[src/rtl/rtlpconfig_bank.sv]
// rtlpconfig_bank: register bank with RW/RO/W1C registers, programmable ready latency,
// an address-error flag and a sticky-event interrupt.
module rtlpconfig_bank #(
    parameter int                        WIDTH       = 8,
    parameter int                        NREG        = 4,
    parameter int                        ADDR_W      = 8,
    parameter logic [NREG*WIDTH-1:0]     RESET_VALUE = '0,
    parameter logic [NREG-1:0]           RO_MASK     = '0,
    parameter logic [NREG-1:0]           W1C_MASK    = '0,
    parameter int                        RDY_LAT     = 1
) (
    input  logic                     clk,
    input  logic                     rst,
    input  logic                     upen,
    input  logic                     upws,
    input  logic                     uprs,
    input  logic [ADDR_W-1:0]        upa,
    input  logic [WIDTH-1:0]         updi,
    input  logic [NREG*WIDTH-1:0]    hwsts,
    input  logic [NREG*WIDTH-1:0]    hwevt,
    output logic [NREG*WIDTH-1:0]    out,
    output logic                     uprdy,
    output logic [WIDTH-1:0]         updo,
    output logic                     uperr,
    output logic                     irq
);
    localparam int CW = $clog2(RDY_LAT) + 1;

    typedef enum logic {IDLE, WAIT} state_t;

    state_t                  state;
    logic [CW-1:0]           cnt;
    logic [ADDR_W-1:0]       addr_q;
    logic                    wr_q;
    logic [NREG*WIDTH-1:0]   regs;
    logic [NREG*WIDTH-1:0]   regs_nxt;
    logic [NREG*WIDTH-1:0]   w1c_bits;
    logic [WIDTH-1:0]        rd_val;
    logic [ADDR_W-1:0]       addr;
    logic                    idle;
    logic                    strobe;
    logic                    commit;
    logic                    err;

    assign idle   = state == IDLE;
    assign strobe = upen & (upws | uprs);
    assign commit = idle & strobe & upws;
    // The acknowledge cycle decodes the latched address once the access is in flight.
    assign addr   = idle ? upa : addr_q;
    assign err    = 32'(addr) >= 32'(NREG);
    assign out    = regs;

    always_comb begin
        regs_nxt = regs;
        w1c_bits = '0;
        rd_val   = '0;
        for (int i = 0; i < NREG; i++) begin
            if (32'(addr) == i) rd_val = regs[i*WIDTH +: WIDTH];
            if (RO_MASK[i]) begin
                regs_nxt[i*WIDTH +: WIDTH] = hwsts[i*WIDTH +: WIDTH];
            end else if (W1C_MASK[i]) begin
                w1c_bits[i*WIDTH +: WIDTH] = regs[i*WIDTH +: WIDTH];
                // Event set is OR-ed after the clear so a simultaneous event wins.
                regs_nxt[i*WIDTH +: WIDTH] = (regs[i*WIDTH +: WIDTH] &
                    ~((commit && 32'(upa) == i) ? updi : '0)) | hwevt[i*WIDTH +: WIDTH];
            end else if (commit && 32'(upa) == i) begin
                regs_nxt[i*WIDTH +: WIDTH] = updi;
            end
        end
    end

    always_ff @(posedge clk or negedge rst) begin
        if (!rst) begin
            state  <= IDLE;
            cnt    <= '0;
            addr_q <= '0;
            wr_q   <= 1'b0;
            regs   <= RESET_VALUE;
            uprdy  <= 1'b0;
            updo   <= '0;
            uperr  <= 1'b0;
            irq    <= 1'b0;
        end else begin
            regs  <= regs_nxt;
            irq   <= |w1c_bits;
            uprdy <= 1'b0;
            updo  <= '0;
            uperr <= 1'b0;
            if (idle) begin
                if (strobe) begin
                    addr_q <= upa;
                    wr_q   <= upws;
                    if (RDY_LAT <= 1) begin
                        uprdy <= 1'b1;
                        uperr <= err;
                        updo  <= (upws || err) ? '0 : rd_val;
                    end else begin
                        state <= WAIT;
                        cnt   <= CW'(1);
                    end
                end
            end else if (cnt == CW'(RDY_LAT - 1)) begin
                state <= IDLE;
                cnt   <= '0;
                uprdy <= 1'b1;
                uperr <= err;
                updo  <= (wr_q || err) ? '0 : rd_val;
            end else begin
                cnt <= cnt + CW'(1);
            end
        end
    end
endmodule

[config.mk]
export PLATFORM = asap7
export DESIGN_NAME = rtlpconfig_bank
export DESIGN_NICKNAME = d
export VERILOG_FILES = /design/src/rtl/rtlpconfig_bank.sv
export SDC_FILE = /design/constraint.sdc
export NUM_CORES = 1
export LEC_CHECK = 0
export ABC_AREA = 1
export ABC_CLOCK_PERIOD_IN_PS = 202
export BUFFER_PORTS_ARGS = -buffer_cell BUFx2_ASAP7_75t_R
export CAP_MARGIN = 10
export CORE_ASPECT_RATIO = 0.75
export CORE_MARGIN = 1
export CORE_UTILIZATION = 50
export CORNER = BC
export CTS_BUF_LIST = BUFx4_ASAP7_75t_R BUFx8_ASAP7_75t_R
export DETAILED_ROUTE_END_ITERATION = 6
export GPL_TIMING_DRIVEN = 0
export MAX_ROUTING_LAYER = M5
export PLACE_DENSITY = 0.84
export SETUP_SLACK_MARGIN = 40.0
export SYNTH_ARGS = -nofsm -noshare
export SYNTH_HDL_FRONTEND = slang
export SYNTH_SLANG_ARGS = --single-unit
export TNS_END_PERCENT = 50
[constraint.sdc]
# times in ps, capacitances in fF
create_clock -name clk -period 202 [get_ports clk]
set_input_delay 30.3 -clock clk [delete_from_list [all_inputs] [get_ports clk]]
set_output_delay 30.3 -clock clk [all_outputs]
set_load 0.5 [all_outputs]
[asap7_excerpts/config.mk]
# From asap7/config.mk (excerpt)
# A value set with ?= is a default, which the design's own settings replace.
export DONT_USE_CELLS          = *x1p*_ASAP7* *xp*_ASAP7*
export DONT_USE_CELLS          += SDF* ICG*
export IO_PLACER_H             ?= M4
export IO_PLACER_V             ?= M5
export MIN_ROUTING_LAYER       ?= M2
export MIN_CLK_ROUTING_LAYER   ?= M4
export MAX_ROUTING_LAYER       ?= M7
[asap7_excerpts/tech.lef]
# From asap7/lef/asap7_tech_1x_201209.lef (excerpt)
LAYER M2
  TYPE ROUTING ;
  DIRECTION HORIZONTAL ;
  WIDTH 0.018 ;
  PITCH 0.045 0.036 ;
END M2
LAYER M3
  TYPE ROUTING ;
  DIRECTION VERTICAL ;
  PITCH 0.036 ;
  WIDTH 0.018 ;
END M3
LAYER M4
  TYPE ROUTING ;
  DIRECTION HORIZONTAL ;
  PITCH 0.048 ;
  WIDTH 0.024 ;
END M4
LAYER M5
  TYPE ROUTING ;
  DIRECTION VERTICAL ;
  PITCH 0.048 ;
  WIDTH 0.024 ;
END M5
LAYER M6
  TYPE ROUTING ;
  DIRECTION HORIZONTAL ;
  PITCH 0.064 ;
  WIDTH 0.032 ;
END M6
LAYER M7
  TYPE ROUTING ;
  DIRECTION VERTICAL ;
  PITCH 0.064 ;
  WIDTH 0.032 ;
  TYPE ROUTING ;
  DIRECTION VERTICAL ;
END M7
# From asap7/lef/asap7sc7p5t_28_R_1x_220121a.lef (excerpt)
SITE asap7sc7p5t
  CLASS CORE ;
  SIZE 0.054 BY 0.270 ;
END asap7sc7p5t
[asap7_excerpts/setRC.tcl]
# From asap7/setRC.tcl (excerpt)
# kohm/um and fF/um, for estimates until the routed wires are extracted.
set_layer_rc -layer M2 -resistance 4.62311E-02 -capacitance 1.84542E-01
set_layer_rc -layer M3 -resistance 3.63251E-02 -capacitance 1.53955E-01
set_layer_rc -layer M4 -resistance 2.03083E-02 -capacitance 1.89434E-01
set_layer_rc -layer M5 -resistance 1.93005E-02 -capacitance 1.71593E-01
set_layer_rc -layer M6 -resistance 1.18619E-02 -capacitance 1.76146E-01
set_layer_rc -layer M7 -resistance 1.25311E-02 -capacitance 1.47030E-01
set_wire_rc -signal -resistance 3.23151E-02 -capacitance 1.73323E-01
set_wire_rc -clock -resistance 5.13971E-02 -capacitance 1.44549E-01
[asap7_excerpts/cells.lib]
/* Parts of the Liberty data used for synthesis and timing (excerpt, values as in the source). It
   holds, for a selection of cell families, the type with the most instances after synthesis of run
   1. It also covers part of the worst setup path after synthesis of run 1. Delay tables are given
   for some arcs of that path, cut to the rows and columns near its slews and loads. Units and
   nominal conditions, the same in each file, are given once. Other cells, attributes and tables are
   omitted. */
/* asap7/lib/NLDM/asap7sc7p5t_AO_RVT_FF_nldm_211120.lib.gz */
library (asap7sc7p5t_AO_RVT_FF_nldm_211120) {
  delay_model : table_lookup;
  capacitive_load_unit (1,ff);
  leakage_power_unit : "1pW";
  time_unit : "1ps";
  voltage_unit : "1V";
  nom_temperature : 0;
  nom_voltage : 0.77;
  operating_conditions (PVT_0P77V_0C) {
    process : 1;
    temperature : 0;
    voltage : 0.77;
  }
  cell (AO21x1_ASAP7_75t_R) {
    area : 0.08748;
    leakage_power () {
      value : 82.0151;
    }
    pin (Y) {
      direction : output;
      function : "(A1 * A2) + (B)";
    }
    pin (A1) {
      direction : input;
      capacitance : 0.620008;
      rise_capacitance : 0.620008;
      fall_capacitance : 0.611597;
    }
    pin (A2) {
      direction : input;
      capacitance : 0.634173;
      rise_capacitance : 0.634173;
      fall_capacitance : 0.634001;
    }
    pin (B) {
      direction : input;
      capacitance : 0.634463;
      rise_capacitance : 0.626818;
      fall_capacitance : 0.634463;
    }
  }
}
/* asap7/lib/NLDM/asap7sc7p5t_INVBUF_RVT_FF_nldm_220122.lib.gz */
library (asap7sc7p5t_INVBUF_RVT_FF_nldm_211120) {
  cell (INVx1_ASAP7_75t_R) {
    area : 0.04374;
    leakage_power () {
      value : 32.6162;
    }
    pin (Y) {
      direction : output;
      function : "!A";
    }
    pin (A) {
      direction : input;
      capacitance : 0.683716;
      rise_capacitance : 0.683678;
      fall_capacitance : 0.683716;
    }
  }
}
/* asap7/lib/NLDM/asap7sc7p5t_SIMPLE_RVT_FF_nldm_211120.lib.gz */
library (asap7sc7p5t_SIMPLE_RVT_FF_nldm_250407) {
  lu_table_template (delay_template_7x7) {
    variable_1 : input_net_transition;
    variable_2 : total_output_net_capacitance;
  }
  cell (NAND2x1_ASAP7_75t_R) {
    area : 0.08748;
    cell_leakage_power : 73.0228;
    leakage_power () {
      value : 73.0228;
    }
    pin (Y) {
      direction : output;
      function : "(!A) + (!B)";
      timing () {
        related_pin : "B";
        timing_sense : negative_unate;
        timing_type : combinational;
        cell_rise (delay_template_7x7) {
          index_1 ("5, 10, 20");
          index_2 ("0.72, 1.44, 2.88");
          values ( \
            "6.22961, 8.31209, 12.2772", \
            "7.80387, 9.91639, 13.8902", \
            "10.0462, 12.84, 17.2648" \
          );
        }
      }
    }
    pin (A) {
      direction : input;
      capacitance : 1.07898;
      rise_capacitance : 1.07898;
      fall_capacitance : 1.04531;
    }
    pin (B) {
      direction : input;
      capacitance : 1.08055;
      rise_capacitance : 1.07894;
      fall_capacitance : 1.08055;
    }
  }
  cell (NAND2x2_ASAP7_75t_R) {
    area : 0.1458;
    pin (Y) {
      direction : output;
      function : "(!A) + (!B)";
      timing () {
        related_pin : "A";
        timing_sense : negative_unate;
        timing_type : combinational;
        cell_rise (delay_template_7x7) {
          index_1 ("10, 20, 40");
          index_2 ("2.88, 5.76");
          values ( \
            "11.3785, 15.3199", \
            "14.6549, 18.7669", \
            "19.5022, 24.8643" \
          );
        }
      }
      timing () {
        related_pin : "B";
        timing_sense : negative_unate;
        timing_type : combinational;
        cell_rise (delay_template_7x7) {
          index_1 ("5, 10, 20, 40, 80");
          index_2 ("5.76, 11.52");
          values ( \
            "12.4331, 20.1678", \
            "14.0515, 21.8378", \
            "17.418, 25.23", \
            "22.9483, 32.1045", \
            "30.8732, 42.9056" \
          );
        }
      }
    }
    pin (A) {
      direction : input;
      capacitance : 2.09909;
      rise_capacitance : 2.09909;
      fall_capacitance : 2.03619;
    }
    pin (B) {
      direction : input;
      capacitance : 2.22176;
      rise_capacitance : 2.21795;
      fall_capacitance : 2.22176;
    }
  }
  cell (NOR2x2_ASAP7_75t_R) {
    area : 0.1458;
    pin (Y) {
      direction : output;
      function : "(!A * !B)";
      timing () {
        related_pin : "B";
        timing_sense : negative_unate;
        timing_type : combinational;
        cell_fall (delay_template_7x7) {
          index_1 ("10, 20, 40");
          index_2 ("2.88, 5.76, 11.52, 23.04");
          values ( \
            "9.18673, 12.7118, 19.545, 33.0224", \
            "11.553, 15.7468, 22.679, 36.2024", \
            "14.6501, 20.1329, 28.7236, 42.6161" \
          );
        }
      }
    }
    pin (A) {
      direction : input;
      capacitance : 2.10831;
      rise_capacitance : 2.03878;
      fall_capacitance : 2.10831;
    }
    pin (B) {
      direction : input;
      capacitance : 2.22658;
      rise_capacitance : 2.22658;
      fall_capacitance : 2.22236;
    }
  }
}
/* asap7/lib/NLDM/asap7sc7p5t_SEQ_RVT_FF_nldm_220123.lib */
library (asap7sc7p5t_SEQ_RVT_FF_nldm_220123) {
  cell (DFFASRHQNx1_ASAP7_75t_R) {
    area : 0.37908;
    leakage_power () {
      value : 190.671;
    }
    pin (QN) {
      direction : output;
      function : "IQN";
    }
    pin (CLK) {
      direction : input;
      capacitance : 0.503152;
      rise_capacitance : 0.503152;
      fall_capacitance : 0.502958;
    }
    pin (D) {
      direction : input;
      capacitance : 0.623429;
      rise_capacitance : 0.623429;
      fall_capacitance : 0.620511;
    }
    pin (RESETN) {
      direction : input;
      capacitance : 0.802909;
      rise_capacitance : 0.802909;
      fall_capacitance : 0.800303;
    }
    pin (SETN) {
      direction : input;
      capacitance : 1.16446;
      rise_capacitance : 1.16211;
      fall_capacitance : 1.16446;
    }
    ff (IQN,IQNN) {
      clear : "!SETN";
      clocked_on : "CLK";
      next_state : "!D";
      preset : "!RESETN";
    }
  }
}
== Yosys cells after proc, flatten, opt, wreduce, memory -nomap -nowiden ==
Index checks and enable logic that the tools add are counted.
Storage, ports and cells
  output and inout port bits: 43
  register bits after elaboration: 53
  word-level logic and storage cells: 52
  bits of input ports: 85
Operators by class
  eq/ne operators: 6
  reductions and logical operators: 9
  add/subtract/negate cells: 1
  muxes and demuxes: 19
  magnitude comparators: 1
  bitwise operators: 5
Operator list (number)
  $mux 8: 10
  $eq 8x2->1 const B: 4
  $eq 8x1->1 const B: 2
  $logic_not 8->1: 2
  $mux 1: 9
  $ge 8x3->1 const B: 1
  $logic_and 1x1->1: 4
  $and 1x1->1: 3
  $logic_or 1x1->1: 2
  $reduce_and 2->1: 1
  $add 1x1->1 const B: 1
  $not 1->1: 1
  $or 1x1->1: 1

== Longest topological paths before layout ==
Gate-level depths: netlist of run 1.
  depth in word-level cells: 9
  mapped depth: 8
  gate-level depth less buffers: 8

== Worst setup path before layout of run 1 ==
Ideal clock, no wire load.
  path kind: input -> register
  start point: in upa[6]
  end point: reg regs[16], in the netlist out[16]
  cell stages on the path: 8
  path buffers: 0
  required time: 186.9 ps
  slack: 23.1 ps
  arrival: 163.8 ps
  setup time: 15.1 ps
  cells stage by stage: NOR2x2 -> NAND2x2 -> NOR2x2 -> NAND2x2 -> NOR2x2 -> NAND2x2 -> NAND2x1 -> NAND2x1
On the way
  word-level cells in the longest chain between the ends: 2
Ends and longest elaborated chain
  start, declared: line 17  | input logic [ADDR_W-1:0] upa,
  $eq 8x2->1: line 66  | end else if (commit && 32'(upa) == i) begin
  $logic_and 1x1->1: line 66
  end signal, assigned: line 84  | regs <= regs_nxt;
  end, declared: line 35  | logic [NREG*WIDTH-1:0] regs;
No other way between the ends.
A chain may end at the register's enable or synchronous reset.

== Worst setup path after layout of run 1 ==
  start point: in upa[3]
  end point: reg regs[11], in the netlist out[11]
On the way
  word-level cells in the longest chain between the ends: 2
Ends and longest elaborated chain (line)
  $eq 8x1->1: 66
  $logic_and 1x1->1: 66
No other way between the ends.

== Use of the excerpt's cells after synthesis of run 1 ==
Cells by type
  INVx1: number 52, area of all instances 2.274 sq um
  NAND2x1: number 44, area of all instances 3.849 sq um
  DFFASRHQNx1: number 42, area of all instances 15.921 sq um
  AO21x1: number 24, area of all instances 2.100 sq um
  NOR2x2: number 8, area of all instances 1.166 sq um
  NAND2x2: number 6, area of all instances 0.875 sq um
  other types (15): number 77, area of all instances 8.704 sq um
  all cells: number 253, area of all instances 34.890 sq um

== Slew, load and delay along the worst setup path after synthesis of run 1 ==
Ideal clock, no wire load.
Start of the path
  path kind: input -> register
  input arrival: 30.3 ps
Arcs
  NOR2x2: pins A -> Y, edges rise -> fall, input slew 0.0 ps, fanout 2, load capacitance 3.46 fF, arc delay 7.9 ps
  NAND2x2: pins A -> Y, edges fall -> rise, input slew 12.1 ps, fanout 2, load capacitance 4.27 fF, arc delay 14.0 ps
  NOR2x2: pins B -> Y, edges rise -> fall, input slew 18.7 ps, fanout 4, load capacitance 4.85 fF, arc delay 14.0 ps
  NAND2x2: pins B -> Y, edges fall -> rise, input slew 16.7 ps, fanout 10, load capacitance 9.92 fF, arc delay 21.9 ps
  NOR2x2: pins B -> Y, edges rise -> fall, input slew 34.9 ps, fanout 9, load capacitance 13.59 fF, arc delay 29.7 ps
  NAND2x2: pins B -> Y, edges fall -> rise, input slew 40.1 ps, fanout 8, load capacitance 8.63 fF, arc delay 27.5 ps
  NAND2x1: pins B -> Y, edges rise -> fall, input slew 34.8 ps, fanout 1, load capacitance 1.08 fF, arc delay 10.2 ps
  NAND2x1: pins B -> Y, edges fall -> rise, input slew 13.5 ps, fanout 1, load capacitance 0.62 fF, arc delay 8.3 ps
At the end point
  arrival: 163.8 ps
  required time: 186.9 ps
  slack: 23.1 ps

==> results of run 1 <==
synthesized netlist by cell type:
master       count
AND2x2           7
AND3x1           1
AND4x2           1
AO21x1          24
AOI21x1          7
AOI22x1          3
BUFx2            3
BUFx3            4
BUFx6f           1
DFFASRHQNx1     42
INVx1           52
INVx2            2
NAND2x1         44
NAND2x2          6
NAND3x1         18
NOR2x1          18
NOR2x2           8
NOR3x1           2
OAI21x1          8
TIEHIx1          1
TIELOx1          1
worst max-delay path: stages:
cell	delay (ps)
BUFx2	12
NOR2x2	12
NAND3x1	25
NOR2x2	28
NAND2x2	28
BUFx3	27
AO21x1	17
sequential cells by signal, indices dropped and copies added, names as in the netlist:
register / flops
uperr: 1
uprdy: 1
out: 32
updo: 8
worst max path at each step:
stage	endpoint	slack (ps)
2_1_floorplan	out[16]	23
3_3_place_gp	out[27]	-8
3_5_place_dp	out[25]	-11
4_1_cts	out[11]	46
5_1_grt	out[10]	42
6_report	out[11]	46
logic make-up after synthesis:
family                 share of synthesized area [%]
DFF                                             45.6
other                                          0.251
buffers and inverters                           8.90
and+or+nand+nor                                 32.9
AOI/OAI and AO/OA                               12.3
what timing repair did:
action                                  in CTS  in global routing
setup buffers                                2                  0
hold buffers                                 0                  0
endpoints found under the setup margin      16                  0
power groups by stage:
stage | registers, W | logic [W] | clock network, W
floorplan | 0.000196 | 0.0000439 | 0
global placement | 0.000196 | 0.0000745 | 0
detailed placement | 0.000197 | 0.0000752 | 0
CTS | 0.000191 | 0.0000756 | 0.000198
global route | 0.000191 | 0.0000795 | 0.000205
finish | 0.000191 | 0.0000754 | 0.000197
routing by layer:
metal  vias to the layer above  routed length (microns)
M7                           -                        0
M6                           0                        0
M5                           0                       24
M4                          35                       73
M3                         153                      337
M2                        1293                      263
M1                         939                        -
stage by stage:
step           power [W]  cell area, sq um  worst slack [ps]  TNS [ps]
6_report        0.000464              43.6              46.3         0
3_3_place_gp    0.000271              42.6             -8.34      -114
4_1_cts         0.000464              43.6              46.5         0
3_5_place_dp    0.000272              42.6             -10.6      -152
2_1_floorplan   0.000240              36.7              23.1         0
5_1_grt         0.000476              43.6              42.1         0
cell type report:
cell class              count  area (sq um)  area share [%]
flip-flops and latches     42          15.9            36.5
multi-input cells         147          15.8            36.2
repair buffers             62          4.55            10.4
inverters                  54          2.39            5.48
tie cells                  43          1.88            4.31
well taps                  52          1.52            3.48
clock buffers               7         0.787            1.81
plain buffers               8         0.714            1.64
clock inverters             1        0.0583           0.134
==> metrics.md, run 1 <==
| Metric | Value |
|---|---|
| Status | completed |
| Max Buffers Root-to-Sink | 2 |
| Critical path capture point type | register |
| Violation count after the first detailed-route iteration | 23 |
| Final setup vio count | 0 |
| Switch share | 33.6% |
| P_int | 0.000308 W |
| Hold path start | upen |
| Unrepaired setup endpoints after global routing | false |
| Busiest grt layer | M2 |
| Startpoint types | input pin |
| IO Pins | 128 |
| CTS tree | built |
| Grt M3 use | 16.7% |
| Worst reg-to-reg setup slack | 95 ps |
| Root cell of the clock tree | BUFx4 |
| Yosys warning count | 1 |
| Largest net degree at the start of global routing | 43 |
| Synth Register Bits | 42 |
| GR Overflow Total | 0 |
| Diodes inserted | 0 |
| First-pass GRT wire length | about 1100 microns |
| Time the worst path needs with I/O delays and setup | 156 ps |
| Starting Density | 51.7% |
| Area Growth Syn to Fin | 24.9% |
| Post-synth top area cell | DFFASRHQNx1 |
| Worst hold path endpoint | uprdy |
| Critical R2R Capture | updo[2] |
| Peak VDD IR | ~3800 uV |
| GP Congestion | 0.581 |
| Post-synthesis instance area | ~35 sq um |
| Post-layout util | 64.6% |
| Worst min path class | in2reg |
| Yosys top cell area share | 45.6% |
| CP max FO | 10 |
| DR vias/cell | 5.82 |
| Std cell rows | 26 |
| Gr usage total | 10.8% |
| Slew @ Worst Pin | 142 ps |
| CTS Buf Count | 5 |
| M4 Usage GRT | 2.73% |
| Worst-skew pair later-pin latency | 43 ps |
| CTS H-tree lvls | 2 |
| Synth area leaders | DFFASRHQNx1 46%, NAND2x1 11%, NAND3x1 8.3% |
| Share of cells above drive strength 1 | 28.0% |
| Leak | 21.5 nW |
| Fillcell total | 388 |
| 1st-pass router iterations | 4 |
| Fin nets | roughly 450 |
| Fmax | approximately 6400 MHz |
| Final Hold Viols | 0 |
| Clock transition at path regs | 18 ps |
| Power Density | 10600 mW/mm^2 |
| Unique masters post-synth | 21 |
| Hold WS | roughly 2.3 ps |
| Port Buffers | 60 |
| Relative slew slack | 55.6% |
| Routed wire length | 699 microns |
| Clock skew | 2.57 ps |
| Fin crit share | 77.1% |
| Number of max-cap violations | 0 |
| Post-route DRC | 0 |
| Clock group share of total power | 42.6% |
| Final non-filler cell total | 416 |
| Die Area | 108 sq um |
| Reg2reg start | out[2] |
| Slew Viols, Final | 0 |
| Core area | 67.5 sq um |
| Critical path type | in2reg |
| Routed wire per std cell | 1.68 microns |
| Share of power burned in registers | between 40 and 50% |
| Most frequent cells in the layout | 63 x BUFx2, 52 x INVx1, 44 x NAND2x1 |
| Sw power | 0.000156 W |
| Required @ worst endpoint | 231 ps |
| Detailed Place HPWL | 549 microns |
| Placed Cells | 406 |
| Most common library cell in the layout ignoring fill and taps | BUFx2 |
| Die Wd | 11.6 microns |
| Syn avg cell area | approximately 0.14 sq um |
| FF-to-FF path depth | 5 |
| CP startpoint | upa[3] |
| Worst EP arrival | between 150 and 200 ps |
| M2 Use GR | 19.0% |
| Vias in the first global route | around 2400 |
| Cell count after synthesis | between 200 and 300 |
| Clk sinks | 42 |
| ANT nets after route | 0 |
| Die span in y | 9.23 microns |
| Comb pwr share | ~16% |
| Sequential share of the synthesized area | 45.6% |
| Routed via count | 2420 |
| WHS Path Cells | 2 |
| # resized after CTS | 0 |
Note: power is estimated with default switching activity, not from simulation.
==> run 2, diff against run 1 <==
--- a/config.mk
+++ b/config.mk
@@ -6,7 +6,7 @@
 export NUM_CORES = 1
 export LEC_CHECK = 0
 export ABC_AREA = 1
-export ABC_CLOCK_PERIOD_IN_PS = 202
+export ABC_CLOCK_PERIOD_IN_PS = 150
 export BUFFER_PORTS_ARGS = -buffer_cell BUFx2_ASAP7_75t_R
 export CAP_MARGIN = 10
 export CORE_ASPECT_RATIO = 0.75
==> constraint.sdc (replaced) <==
# times in ps, capacitances in fF
create_clock -name clk -period 150 [get_ports clk]
set_input_delay 22.5 -clock clk [delete_from_list [all_inputs] [get_ports clk]]
set_output_delay 22.5 -clock clk [all_outputs]
set_load 0.5 [all_outputs]
==> run 2 against run 1 <==
Effect of this change: sequential power rose by 35%; total power rose by 40%; clock power grew 27%; first-iteration DRC count rose by 83%; die area stayed put; via count up 12%; utilization grew 9.6 points; clock-buffer cell count fell by 1; global-route usage up 1.2 points; largest power group is now registers; highest routed layer unchanged.
==> metrics.md, run 2 (same netlist as run 1, synthesis figures left out) <==
| Metric | Value |
|---|---|
| Status | completed |
| Slew @ Worst Pin | 134 ps (-8.62 ps) |
| Worst reg-to-reg setup slack | 34 ps (-61 ps) |
| Starting Density | 51.7% (unchanged) |
| Multi-input gate area | 16.0 sq um (+1.2%) |
| Time the worst path needs with I/O delays and setup | 139 ps |
| Comb pwr share | 21.4% (+5.1 points) |
| Most common library cell in the layout ignoring fill and taps | BUFx3 |
| Slew Viols, Final | 0 (unchanged) |
| Routed wire length | 834 microns (+19%) |
| Routed via count | 2707 (+12%) |
| FF-to-FF path depth | 6 (+1) |
| Clock skew | 1.82 ps (-0.746 ps) |
| IO Pins | 128 (unchanged) |
| Worst-skew pair later-pin latency | 42 ps (about the same) |
| Most frequent cells in the layout | 77 x BUFx3, 44 x NAND2x1, 42 x DFFASRHQNx1, 42 x TIEHIx1, 33 x BUFx2 |
| CP cell instances | INVx1 -> BUFx3 |
| Area Growth Syn to Fin | 43.5% |
| Share of power burned in registers | 39.9% (-1.3 points) |
| Share of cells above drive strength 1 | 43.0% (+15 points) |
| Vias in the first global route | 2561 (+6.8%) |
| Max Buffers Root-to-Sink | 2 (unchanged) |
| Largest net degree at the start of global routing | 43 (unchanged) |
| Biggest cell delay along the critical path | 47 ps (+19 ps) |
| CTS H-tree lvls | 2 (unchanged) |
| Max reg flops | 32 (unchanged) |
| Critical path depth | 2 (-5) |
| Clk sinks | 42 (unchanged) |
| Power Density | 12900 mW/mm^2 (+22%) |
| Final Hold Viols | 0 (unchanged) |
| Final setup vio count | 0 (unchanged) |
| Reg2reg start | out[2] |
| Leak | 29.8 nW (+39%) |
| Gr usage total | 12.0% (+1.2 points) |
| Peak VDD IR | 6440 uV (+70%) |
| Bufs and invs on worst path | 2 (unchanged) |
| Critical path type | reg2out |
| Fin nets | 500 (+12%) |
| Fillcell total | 337 (-13%) |
| Placed Cells | 406 (unchanged) |
| Pwr Total | 0.000648 W (+40%) |
| Worst EP arrival | 117 ps (-68 ps) |
| Switch share | 35.2% (+1.6 points) |
| GR Overflow Total | 0 (unchanged) |
| Number of max-cap violations | 0 (unchanged) |
| Unrepaired setup endpoints after global routing | true |
| Relative slew slack | 58.2% (+2.7 points) |
| Die Area | 108 sq um (unchanged) |
| Critical path capture point type | output port |
| First-pass GRT wire length | 1250 microns (+11%) |
| GP Congestion | 0.592 (+1.8%) |
| Std cell rows | 26 (unchanged) |
| Startpoint types | register |
| CTS tree | built |
| Post-layout util | 74.2% (+9.6 points) |
| Clock transition at path regs | 19 ps (about the same) |
| P_int | 0.000419 W (+36%) |
| Fin crit share | 92.7% |
| CP startpoint | out[18] |
| Die Wd | 11.6 microns (unchanged) |
| Diodes inserted | 0 (unchanged) |
| Clock group share of total power | 38.7% (-3.9 points) |
| Critical path destination | out[18] |
| Reg area | 15.9 sq um (unchanged) |
| Violation count after the first detailed-route iteration | 42 (+83%) |
| Core area | 67.5 sq um (unchanged) |
| Required @ worst endpoint | 128 ps (-103 ps) |
| DR vias/cell | 5.78 (-0.57%) |
| Fmax | 7190 MHz |
| Slowest CP cell | DFFASRHQNx1 |
| ANT nets after route | 0 (unchanged) |
| Critical R2R Capture | updo[2] |
| Port Buffers | 60 (unchanged) |
| CTS Buf Count | 5 (unchanged) |
| CP max FO | 2 (-8) |
| Final non-filler cell total | 468 (+13%) |
| Post-route DRC | 0 (unchanged) |
| Cell family with most CP delay | flip-flops |
| Detailed Place HPWL | 538 microns (-2.0%) |
| 1st-pass router iterations | 4 (unchanged) |
| Setup TNS | 0 ps (unchanged) |
| Sw power | 0.000228 W (+46%) |
| Root cell of the clock tree | BUFx4 |
| Die span in y | 9.23 microns (unchanged) |
| Routed wire per std cell | 1.78 microns (+6.1%) |
| Worst min path class | in2reg |
-- run 2: changes by cell type in the layout (fill, tap and decap cells not counted), sizes merged --
cell | before | now
BUF | 77 | 128
INV | 55 | 56
-- run 2: layer usage --
layer / vias up / GRT usage, % / wire length [microns]
M7: - / - / 0
M6: 0 / - / 0
M5: 0 / 2.75 / 33
M4: 44 / 2.54 / 95
M3: 193 / 20.0 / 435
M2: 1428 / 19.3 / 269
M1: 1042 / - / -
-- run 2: per-stage QoR --
| step | setup WS, ps | cell area, sq um | hold WS [ps] |
|---|---|---|---|
| finish | 11.0 | 50.1 | 0.226 |
| global route | 9.72 | 50.1 | 0.106 |
| CTS | 13.3 | 47.3 | 0.243 |
| detailed placement | -53.6 | 43.0 | 40.3 |
| global placement | -51.9 | 43.0 | 40.0 |
| floorplan | -21.1 | 37.1 | 5.60 |
-- run 2: worst min-delay path by stage --
stage | end | depth (start not counted) | slack [ps] | start
5_1_grt | out[20] | 3 | 0.1 | updi[4]
2_1_floorplan | out[0] | 0 | 6 | rst
3_3_place_gp | uprdy | 2 | 40 | upen
6_report | out[20] | 3 | 0.2 | updi[4]
3_5_place_dp | uprdy | 2 | 40 | upen
4_1_cts | out[20] | 3 | 0.2 | updi[4]
-- run 2: what timing repair did --
| item | 4_1_cts | 5_1_grt |
|---|---|---|
| endpoints found under the setup margin | 82 | 82 |
| pin swaps | 27 | 14 |
| resized for setup | 40 | 38 |
| cloned | 0 | 0 |
| hold buffers | 8 | 0 |
| setup buffers | 23 | 23 |
| endpoints found under the hold margin | 8 | 0 |
-- run 2: power groups by stage --
stage / Sequential [W] / Combinational [W] / Clock, W
final: 0.000258 / 0.000139 / 0.000251
after global routing: 0.000259 / 0.000144 / 0.000260
after CTS: 0.000258 / 0.000124 / 0.000248
after detailed placement: 0.000265 / 0.000105 / 0
after global placement: 0.000265 / 0.000103 / 0
after floorplan: 0.000264 / 0.0000626 / 0
-- run 2: worst min-delay path: stages --
cell     delay, ps
BUFx2           14
NAND3x1         12
NAND2x1          6
-- run 2: cell type report --
| cell class | instances | area share, % |
|---|---|---|
| flip-flops and latches | 42 | 31.8 |
| inverters | 54 | 5.44 |
| repair buffers | 114 | 20.4 |
| multi-input cells | 147 | 31.9 |
| clock buffers | 6 | 1.22 |
| plain buffers | 8 | 2.15 |
| well taps | 52 | 3.03 |
| tie cells | 43 | 3.76 |
| clock inverters | 2 | 0.320 |
==> run 3, diff against run 2 <==
--- a/config.mk
+++ b/config.mk
@@ -9,15 +9,17 @@
 export ABC_CLOCK_PERIOD_IN_PS = 150
 export BUFFER_PORTS_ARGS = -buffer_cell BUFx2_ASAP7_75t_R
 export CAP_MARGIN = 10
+export CELL_PAD_IN_SITES_DETAIL_PLACEMENT = 0
+export CELL_PAD_IN_SITES_GLOBAL_PLACEMENT = 2
 export CORE_ASPECT_RATIO = 0.75
 export CORE_MARGIN = 1
-export CORE_UTILIZATION = 50
+export CORE_UTILIZATION = 30
 export CORNER = BC
 export CTS_BUF_LIST = BUFx4_ASAP7_75t_R BUFx8_ASAP7_75t_R
 export DETAILED_ROUTE_END_ITERATION = 6
 export GPL_TIMING_DRIVEN = 0
 export MAX_ROUTING_LAYER = M5
-export PLACE_DENSITY = 0.84
+export PLACE_DENSITY_LB_ADDON = 0.1
 export SETUP_SLACK_MARGIN = 40.0
 export SYNTH_ARGS = -nofsm -noshare
 export SYNTH_HDL_FRONTEND = slang
==> run 3 against run 2 <==
Effect of this change: sequential cell count unchanged; die area up 52%; global-route usage down 3.6 points; first-iteration DRC count down 45%; the flow now finishes with violations (negative hold slack); cell area up 2.2%; routed wire length unchanged; total power down 2.8%; sequential power about the same; hold slack worse by 0.48 ps; final cell count up 5.8%; highest routed layer unchanged.
==> metrics.md, run 3 (same netlist as run 1, synthesis figures left out) <==
| Metric | Value |
|---|---|
| Status | finished with violations |
| Failing checks | negative hold slack |
| Unrepaired setup endpoints after global routing | true |
| Core area | 114 sq um (+69%) |
| Time the worst path needs with I/O delays and setup | 136 ps (-3.22 ps) |
| Die Area | 164 sq um (+52%) |
| GP Congestion | 0.546 (-7.8%) |
| Final setup vio count | 0 (unchanged) |
| DR vias/cell | 5.31 (-8.2%) |
| ANT nets after route | 0 (unchanged) |
| 1st-pass router iterations | 3 (-1) |
| Vias in the first global route | 2495 (-2.6%) |
| Detailed Place HPWL | 597 microns (+11%) |
| Die Wd | 14.5 microns (+24%) |
| Critical path capture point type | output port |
| First-pass GRT wire length | 1270 microns (+1.7%) |
| Fin nets | 511 (+2.2%) |
| GR Overflow Total | 0 (unchanged) |
| Routed wire per std cell | 1.68 microns (-5.5%) |
| Max Buffers Root-to-Sink | 2 (unchanged) |
| Routed wire length | 834 microns (unchanged) |
| Fin crit share | 90.5% (-2.1 points) |
| Worst min path class | in2reg |
| CTS H-tree lvls | 2 (unchanged) |
| Routed length on M4 | 50 microns (-47%) |
| Placed Cells | 422 (+3.9%) |
| Worst EP arrival | 113 ps (-3 ps) |
| Root cell of the clock tree | BUFx4 |
| Die span in y | 11.3 microns (+23%) |
| M3 routed wirelength | 384 microns (-12%) |
| Share of cells above drive strength 1 | 44.5% (+1.5 points) |
| Required @ worst endpoint | 128 ps (about the same) |
| Routed via count | 2627 (-3.0%) |
| Most common library cell in the layout ignoring fill and taps | BUFx3 |
| Std cell rows | 34 (+31%) |
| Most frequent cells in the layout | 90 x BUFx3, 44 x NAND2x1, 42 x DFFASRHQNx1, 42 x TIEHIx1, 34 x BUFx2 |
| Leak | 30.5 nW (+2.1%) |
| Max reg flops | 32 (unchanged) |
| Setup TNS | 0 ps (unchanged) |
| Number of max-cap violations | 0 (unchanged) |
| Clock skew | 2.26 ps (+0.443 ps) |
| IO Pins | 128 (unchanged) |
| Finished Cell Area | 51.2 sq um (+2.2%) |
| Placed Area | 43.4 sq um (+1.1%) |
| Clk sinks | 42 (unchanged) |
| Peak VDD IR | 3840 uV (-40%) |
| Startpoint types | register |
| CP max FO | 2 (unchanged) |
| Gr usage total | 8.42% (-3.6 points) |
| Largest net degree at the start of global routing | 43 (unchanged) |
| Clock transition at path regs | 20 ps (about the same) |
| Port Buffers | 60 (unchanged) |
| Starting Density | 30.6% (-21 points) |
| Slew @ Worst Pin | 139 ps (+5.02 ps) |
| Post-route DRC | 0 (unchanged) |
| Violation count after the first detailed-route iteration | 23 (-45%) |
| Final non-filler cell total | 495 (+5.8%) |
| Hold WS | -0.253 ps (-0.479 ps) |
| Final Hold Viols | 1 (+1) |
| Fmax | 7360 MHz (+2.4%) |
| Worst-skew pair later-pin latency | 42 ps (about the same) |
| Slew Viols, Final | 0 (unchanged) |
| Area Growth Syn to Fin | 46.6% |
| CTS tree | built |
| Diodes inserted | 0 (unchanged) |
| Relative slew slack | 56.7% (-1.6 points) |
| Pwr Total | 0.000630 W (-2.8%) |
| Critical path type | reg2out |
| CTS Buf Count | 5 (unchanged) |
| Power Density | 12300 mW/mm^2 (-4.8%) |
| M2 Wirelength | 369 microns (+37%) |
run 3: repair_timing:
item,in CTS,in global routing
setup buffers,23,33
pin swaps,27,11
endpoints found under the setup margin,82,74
resized for setup,41,31
hold buffers,9,0
endpoints found under the hold margin,12,0
run 3: final timing paths:
kind	startpoint	end	slack (ps)	cells past startpoint
setup / recovery	out[10]	out[10]	14	2
max in group asynchronous	rst	out[6]	120	1
hold reg to reg	out[21]	updo[5]	48	2
setup reg to reg	out[2]	updo[2]	29	6
hold / removal	updi[3]	out[19]	-0.3	3
min in group asynchronous	rst	updo[0]	4	1
run 3: layout make-up:
| type | count | area (sq um) |
|---|---|---|
| fillers | 679 | 62.9 |
| multi-input cells | 147 | 16.0 |
| flip-flops and latches | 42 | 15.9 |
| repair buffers | 125 | 10.9 |
| inverters | 54 | 2.73 |
| well taps | 68 | 1.98 |
| tie cells | 43 | 1.88 |
| plain buffers | 8 | 1.11 |
| clock buffers | 5 | 0.510 |
| clock inverters | 3 | 0.190 |
run 3: layer usage:
layer	GRT usage, %	part of all wire [%]	vias to the layer above
M3	12.7	46	101
M6	-	0	0
M2	14.7	44	1430
M1	-	-	1064
M7	-	0	-
M5	1.86	3.6	0
M4	2.31	6.0	32
run 3: worst max-delay path, cell delays in order, from the launching register on:
cell and delay [ps]:
DFFASRHQNx1 45, INVx1 12, BUFx3 14
run 3: power by group:
part / leakage, nW / internal [W] / switching (W)
Sequential: 4.24 / 0.000253 / 0.00000515
Clock: 0.495 / 0.0000881 / 0.000144
Combinational: 25.7 / 0.0000640 / 0.0000753
Total: 30.5 / 0.000405 / 0.000224
run 3: metrics by stage:
stage | setup WS, ps | hold slack, ps | util, %
final | 14.2 | -0.253 | 44.9
after global routing | 8.28 | 0.0481 | 44.9
after CTS | 12.6 | 0.606 | 41.9
after detailed placement | -62.9 | 40.8 | 38.1
after global placement | -61.6 | 40.4 | 38.1
after floorplan | -21.1 | 5.60 | -
